===== src/rtl/register_bank_sb.sv =====
// register_bank_sb
//   Register file for the decode/writeback stage: NUM_RD combinational read
//   ports, one write port with unconditional and conditional (multiply-unit /
//   movn) modes, optional same-cycle write-to-read forwarding, a per-register
//   busy scoreboard for multi-cycle producers, and a debug read port.
//
// Parameters
//   DATA_W  register width in bits
//   ADDR_W  register address width, depth = 2**ADDR_W
//   NUM_RD  number of read ports (1..4)
//   BYPASS  1 = committing write data forwarded to matching read ports
//
// Ports
//   clock             system clock, rising edge
//   reset             synchronous, active-high; clears data, busy and count
//   rd_addr           read addresses, port k at [k*ADDR_W +: ADDR_W]
//   rd_data           read data, port k at [k*DATA_W +: DATA_W]
//   rd_busy           busy bit of each addressed register
//   write_enable      00 off, 01 write, 10 conditional write, 11 no-op
//   write_reg         write address
//   write_data        write data
//   muu_write_enable  condition A for conditional write
//   movn              condition B for conditional write
//   issue_valid       mark issue_reg busy
//   issue_reg         register to mark busy
//   dbg_addr          debug read address
//   dbg_data          debug read data, never forwarded
//   write_count       committed writes, saturating at 16'hFFFF

module register_bank_sb #(
    parameter int DATA_W = 32,
    parameter int ADDR_W = 5,
    parameter int NUM_RD = 2,
    parameter int BYPASS = 1
) (
    input  logic                       clock,
    input  logic                       reset,
    input  logic [NUM_RD*ADDR_W-1:0]   rd_addr,
    output logic [NUM_RD*DATA_W-1:0]   rd_data,
    output logic [NUM_RD-1:0]          rd_busy,
    input  logic [1:0]                 write_enable,
    input  logic [ADDR_W-1:0]          write_reg,
    input  logic [DATA_W-1:0]          write_data,
    input  logic                       muu_write_enable,
    input  logic                       movn,
    input  logic                       issue_valid,
    input  logic [ADDR_W-1:0]          issue_reg,
    input  logic [ADDR_W-1:0]          dbg_addr,
    output logic [DATA_W-1:0]          dbg_data,
    output logic [15:0]                write_count
);

    localparam int DEPTH     = 1 << ADDR_W;
    localparam bit BYPASS_ON = (BYPASS != 0);

    logic [DATA_W-1:0] regs [DEPTH];
    logic [DEPTH-1:0]  busy;
    logic [15:0]       write_count_q;

    logic mode_commits;
    logic we_eff;
    logic retire;

    // A write commits in mode 01, or in mode 10 when either condition holds.
    // Register 0 is hardwired, so it never commits.
    assign mode_commits = (write_enable == 2'b01) ||
                          ((write_enable == 2'b10) && (muu_write_enable || movn));
    assign we_eff       = mode_commits && (write_reg != '0);

    // Any writeback attempt (mode 01 or 10) means the producer has retired,
    // even when a conditional write does not commit its data.
    assign retire = ((write_enable == 2'b01) || (write_enable == 2'b10)) &&
                    (write_reg != '0);

    // Data storage and commit counter. Reset wins over any write.
    always_ff @(posedge clock) begin
        if (reset) begin
            for (int i = 0; i < DEPTH; i++) begin
                regs[i] <= '0;
            end
            write_count_q <= '0;
        end else if (we_eff) begin
            regs[write_reg] <= write_data;
            if (write_count_q != 16'hFFFF) begin
                write_count_q <= write_count_q + 16'd1;
            end
        end
    end

    // Scoreboard. The issue assignment comes last so that a same-cycle
    // issue and retire on one register leaves it busy.
    always_ff @(posedge clock) begin
        if (reset) begin
            busy <= '0;
        end else begin
            if (retire) begin
                busy[write_reg] <= 1'b0;
            end
            if (issue_valid && (issue_reg != '0)) begin
                busy[issue_reg] <= 1'b1;
            end
        end
    end

    // Read ports: stored value, optionally overridden by the committing
    // write. Busy is always the registered state.
    always_comb begin
        rd_data = '0;
        rd_busy = '0;
        for (int k = 0; k < NUM_RD; k++) begin
            logic [ADDR_W-1:0] a;
            a = rd_addr[k*ADDR_W +: ADDR_W];
            if (a == '0) begin
                rd_data[k*DATA_W +: DATA_W] = '0;
            end else if (BYPASS_ON && we_eff && (a == write_reg)) begin
                rd_data[k*DATA_W +: DATA_W] = write_data;
            end else begin
                rd_data[k*DATA_W +: DATA_W] = regs[a];
            end
            rd_busy[k] = busy[a];
        end
    end

    assign dbg_data    = (dbg_addr == '0) ? '0 : regs[dbg_addr];
    assign write_count = write_count_q;

endmodule


===== config.mk =====
export PLATFORM = ihp-sg13g2
export DESIGN_NAME = register_bank_sb
export DESIGN_NICKNAME = d
export VERILOG_FILES = /design/src/rtl/register_bank_sb.sv
export SDC_FILE = /design/constraint.sdc
export NUM_CORES = 2
export LEC_CHECK = 0
export BUFFER_PORTS_ARGS = -buffer_cell sg13g2_buf_2
export CAP_MARGIN = 40
export CORE_ASPECT_RATIO = 0.6
export CORE_MARGIN = 20
export CORE_UTILIZATION = 40
export DETAILED_ROUTE_END_ITERATION = 8
export SLEW_MARGIN = 20
export SYNTH_ARGS = -nofsm -noshare
export SYNTH_HDL_FRONTEND = slang
export SYNTH_SLANG_ARGS = --single-unit

===== constraint.sdc =====
create_clock -name clock -period 2 [get_ports clock]
set_clock_uncertainty 0.2 [all_clocks]
set_input_delay 0.3 -clock clock [delete_from_list [all_inputs] [get_ports clock]]
set_output_delay 0.3 -clock clock [all_outputs]
set_load 0.02 [all_outputs]

# [After elaboration in Yosys (flattened, before gate mapping)]
# Memories as Yosys holds them, arrays and structs flattened.
# Cells that the tools add are included.
# Widths: inputs -> output; s select.
[totals] regBits=48 latchBits=0 mem_bits_rw=1024 mem_bits_ro=0 input_bits=64 out_inout_bits=114 word_cells=60 mem_count=1
[mem_list] memory="regs" words=32 word_bits=32 rd=3 rd_ports_with_merged_regs=0 write_ports=32 line_no="56" source="logic [DATA_W-1:0] regs [DEPTH];"
[op_classes] add_sub_neg=1 n_mul=0 n_div=0 magnitude_cmp=6 n_eq_ne=5 shift=0 n_mux=24 n_bitwise=3 n_reduce_logical=18
[ops] cell="$mux 32" count=9
[ops] cell="$and 32x32->32" count=1
[ops] cell="$not 32->32" count=1
[ops] cell="$or 32x32->32" count=1
[ops] cell="$reduce_or 32->1" count=1
[ops] cell="$lt 5x6->1 const B" count=4
[ops] cell="$add 16x1->16 const B" count=1
[ops] cell="$ne 16x16->1 const B" count=1
[ops] cell="$logic_not 5->1" count=3
[ops] cell="$bmux 1 s5" count=2
[ops] cell="$demux 1 s5" count=2
[ops] cell="$eq 5x5->1" count=2
[ops] cell="$ge 5x1->1 const B" count=2
[ops] cell="$mux 1" count=10
[ops] cell="$reduce_bool 5->1" count=2
[ops] cell="$logic_and 1x1->1" count=8
[ops] cell="$mux 5" count=1
[ops] cell="$logic_or 1x1->1" count=3
[ops] cell="$eq 2x1->1 const B" count=1
[ops] cell="$eq 2x2->1 const B" count=1
[ops] cell="$reduce_and 2->1" count=1

# [Depth between registers and ports, before layout]
[depth] word_depth=10 depth_mapped=11 ltp_nobuf=6

# [Worst setup path before layout]
# No wires, ideal clock.
[synth_timing] path_kind="in2out" start="input port rd_addr[5]" end="output port rd_data[44]" t_arrival_ps=1373 required_ps=1500 setup_slack_ps=127 stages=8 n_path_buf=4 path_cell_list="buf_2 > buf_8 > buf_8 > buf_4 > mux4_1 > a221oi_1 > a22oi_1 > mux2_1"
[synth_between] elab_chain_len=4 word_cells_on_any_way=6 classes_between="eq/ne (1); mux (2); reduce/logical (2); memory (1)"
[synth_lines] element="start, declared" line_no="38" source="input logic [NUM_RD*ADDR_W-1:0] rd_addr,"
[synth_lines] element="parallel branches: the longest is 3 deep, another holds $mem_v2 32x32"
[synth_lines] element="$mux 32 *" line_no="113" source="if (a == '0) begin"
[synth_lines] element="end, declared" line_no="39" source="output logic [NUM_RD*DATA_W-1:0] rd_data,"
# Every way passes the cells marked *.

# [Final worst setup path]
[layout_timing] start="input port rd_addr[0]" end="output port rd_data[28]"
# The elaborated chain is that of the path after synthesis.

==> flow_summary.yaml <==
routing:
  wl_metal4_mm: 28.69
  drt-vias-per-instance: 6.917
  drt-pass1-iter-count: 5
  drc: 0
  dr_total_vias: 66500
  drt_iter0_markers: 6028
  routed_wl_mm: 431.6
  ant_nets: 0
  wl_metal3_mm: 220.4
  wl_metal2_mm: 176.3
  wl_per_cell_um: 44.89
clock_tree:
  cts_made_buffers: 171
  path_clk_slew_ns: 0.03
  clockBufferDepth: 4
  cts_max_level: 5
  cts_tree: "built"
  root_buffer: "buf_16"
  clock_sinks: 1039
  clk_latency_ns: 0.39
logic_synthesis:
  synth_cells: 8055
  synthFlopType: "dfrbpq_1"
  yosys_warnings: 1
  synth.distinct_cells: 39
  ys_ff_latch: 1039
  avgSynthCellArea_um2: 16.98
  syn_area_mm2: 0.1367
  yosysSeqAreaShare_pct: 37.22
floorplanning:
  io_pins: 178
  rows: 119
  die_height_um: 492.9
  coreArea_mm2: 0.3394
  fp.dieArea_mm2: 0.3918
  nWellTaps: 0
  die_w_um: 794.8
  start_util_pct: 40.29
timing:
  fmax_mhz: 428.5
  finalHoldViolCount: 0
  worst_pin_slew_ns: 0.4334
  maxSlewHeadroom_pct: 82.71
  post-route-worst-setup-slack_ns: -0.3335
  drv_slew: 0
  drv_fanout: 0
  period_share_pct: 116.7
  setup_viol: 77
  rsz0062_at_grt: "true"
  min_period_ns: 2.333
place:
  portBuffers: 177
  place_hpwl_mm: 339.3
  placed_area_mm2: 0.1522
  dp_slack_ns: -0.6203
  gp_congestion: 0.5613
power_and_ir_drop:
  irDropWorstVdd_mv: 36.88
  total_power_w: 0.05514
  p_leak_nw: 12140
  power.density_mw_per_mm2: 323.4
grt:
  grt_pass1_vias: 64280
  grt_max_degree: 9
  use_metal3_pct: 25.55
  metal4_usage_pct: 0.9471
  grt_pass1_wl_mm: 590.7
  grt.total_usage_pct: 13.50
  antenna_found_initial: 3
  busiest_layer: "Metal2"
  grt-ovfl-total: 0
  metal2_usage_pct: 27.00
critical_path:
  startpoint_type: "input pin"
  required_ns: 1.50
  timing.rr.start: "write_count[1]"
  crit_path_cell_trace: "buf_8 -> buf_16 -> buf_1 -> nand3b_1 -> buf_4 -> o21ai_1 -> a221oi_1 -> nor4_2 -> mux2_1 -> buf_8"
  critical_path_class: "in -> out"
  crit_path_frequent_cell: "buf_8"
  r2r-end: "write_count[10]"
  cp_slowest_cell: "nor4_2"
  reg2regPathDepth: 6
  arrival_ns: 1.83
  critical_path.endpoint_type: "output pin"
  critPathMaxFanout: 5
  reg2reg_slack_ns: 0.36
  critPathMaxStageDelay_ns: 0.35
layout:
  syn2layout_area_growth_pct: 24.68
  drive_gt1_share_pct: 22.28
  stdcell_area_mm2: 0.1705
  nets: 9672
  finish.utilization_pct: 50.23
min_path:
  hold_depth: 2
  holdPathEnd: "regs[16][27]"
  hp-class: "reg -> reg"
  hp-start: "regs[16][27]"
flow_run:
  cap_violations: 0
run_status:
  status: "finished, violations left"
  violations: "setup timing"
-- critical path, delay by kind of cell --
kind                   cells  cell delay (ns)
buffers and inverters      5             0.48
AND/OR/NAND/NOR            2             0.46
AO/OA/AOI/OAI              2             0.38
multiplexers               1             0.21
-- cell type report --
cell class | instances | area (µm²)
antenna | 1 | 5.443
clock buffer | 177 | 8029
clock inverter | 1 | 5.443
fill | 18130 | 168900
inverter | 64 | 404.6
multi-input combinational | 5108 | 66430
sequential | 1039 | 51550
tie | 1039 | 7541
timing repair buffer | 2185 | 36530
-- routing by layer --
layer / share of wire, % / vias to the layer above
Metal4: 6.6 / 295
Metal1: - / 30780
Metal2: 41 / 31660
Metal3: 51 / 3763
Metal5: 1.4 / -
-- cell usage after synthesis (3+ instances only) --
cell / number / area, µm²
a21o_1: 28 / 355.6
a21oi_1: 67 / 607.8
a221oi_1: 120 / 1742
a22oi_1: 200 / 2170
and2_1: 24 / 217.7
and3_1: 4 / 50.80
and4_1: 9 / 130.6
buf_1: 1255 / 9108
buf_16: 16 / 725.8
buf_2: 162 / 1470
buf_4: 149 / 2163
buf_8: 261 / 6156
dfrbpq_1: 1039 / 50900
inv_1: 63 / 342.9
mux2_1: 252 / 4572
mux4_1: 675 / 25720
nand2_1: 2076 / 15070
nand2_2: 69 / 751.2
nand2b_1: 82 / 743.9
nand3_1: 20 / 181.4
nand3b_1: 6 / 76.20
nand4_1: 26 / 283.0
nor2_1: 134 / 972.5
nor2_2: 32 / 348.4
nor2b_1: 32 / 290.3
nor3_1: 27 / 244.9
nor4_1: 13 / 141.5
o21ai_1: 1164 / 10560
or2_1: 14 / 127.0
or3_1: 3 / 38.10
xnor2_1: 8 / 116.1
xor2_1: 15 / 217.7
-- metrics by stage --
| step | hold WS [ns] | std cells | TNS, ns |
|---|---|---|---|
| 3_3_place_gp | 0.1072 | 9147 | -29.45 |
| 2_1_floorplan | 0.09123 | 9093 | 0 |
| 5_1_grt | 0.08193 | 9613 | -20.34 |
| 3_5_place_dp | 0.1109 | 9150 | -59.97 |
| 6_report | 0.1139 | 9614 | -11.10 |
| 4_1_cts | 0.03670 | 9532 | -14.05 |
-- how the worst max path moves through the flow --
| stage | startpoint | endpoint | slack (ns) | cells after the start |
|---|---|---|---|---|
| 2_1_floorplan | rd_addr[5] | rd_data[44] | 0.13 | 8 |
| 3_3_place_gp | rd_addr[7] | rd_data[46] | -0.60 | 13 |
| 3_5_place_dp | rd_addr[7] | rd_data[46] | -0.62 | 13 |
| 4_1_cts | regs[21][8] | rd_data[8] | -0.36 | 9 |
| 5_1_grt | regs[23][11] | rd_data[11] | -0.40 | 8 |
| 6_report | rd_addr[0] | rd_data[28] | -0.33 | 10 |
-- repair_timing --
action	4_1_cts	5_1_grt
endpoints found under the setup margin	98	98
endpoints found under the hold margin	282	0
hold buffers	45	0
gates resized for setup	809	282
pin swaps	217	174
setup buffers	181	94
-- power breakdown --
group,internal [W],switching [W],total [W]
logic,0.00351,0.00300,0.00652
registers,0.0284,0.000104,0.0285
clock network,0.0129,0.00725,0.0202
total,0.0448,0.0104,0.0551
-- state kept, by name, summed over array words and instances (netlist names) --
| register | flops |
|---|---|
| write_count | 16 |
| regs | 992 |
| busy | 31 |
-- cell usage in the layout, fill, tap and decap left out, drive strengths merged --
cell and n:
and2 24, nor4 15, mux2 252, or2 14
a221oi 120, a21o 29, nand2b 82, tiehi 1039
or3 3, nor2b 34, and4 9, xnor2 8
a22oi 200, nand3b 6, nand3 20, inv 65
nand4 26, buf 2317, xor2 15, o21ai 1164
nor3 29, dlygate4sd3 45, and3 4, nand2 2145
antennanp 1, dfrbpq 1039, or4 1, mux4 675
a21oi 67, nor2 166
-- logic make-up (layout without fill, tap and decap cells) --
family,count (synthesis),in the layout,share of synthesized area (%)
and+or+nand+nor,2578,2578,14.47
muxes,927,927,22.15
DFF,1039,1039,37.22
other,1,1040,0.005308
xor gates and xnor gates,23,23,0.2442
AOI/OAI and AO/OA,1580,1580,11.30
buffers and inverters,1907,2427,14.61
Note: power is estimated with default switching activity, not from simulation.
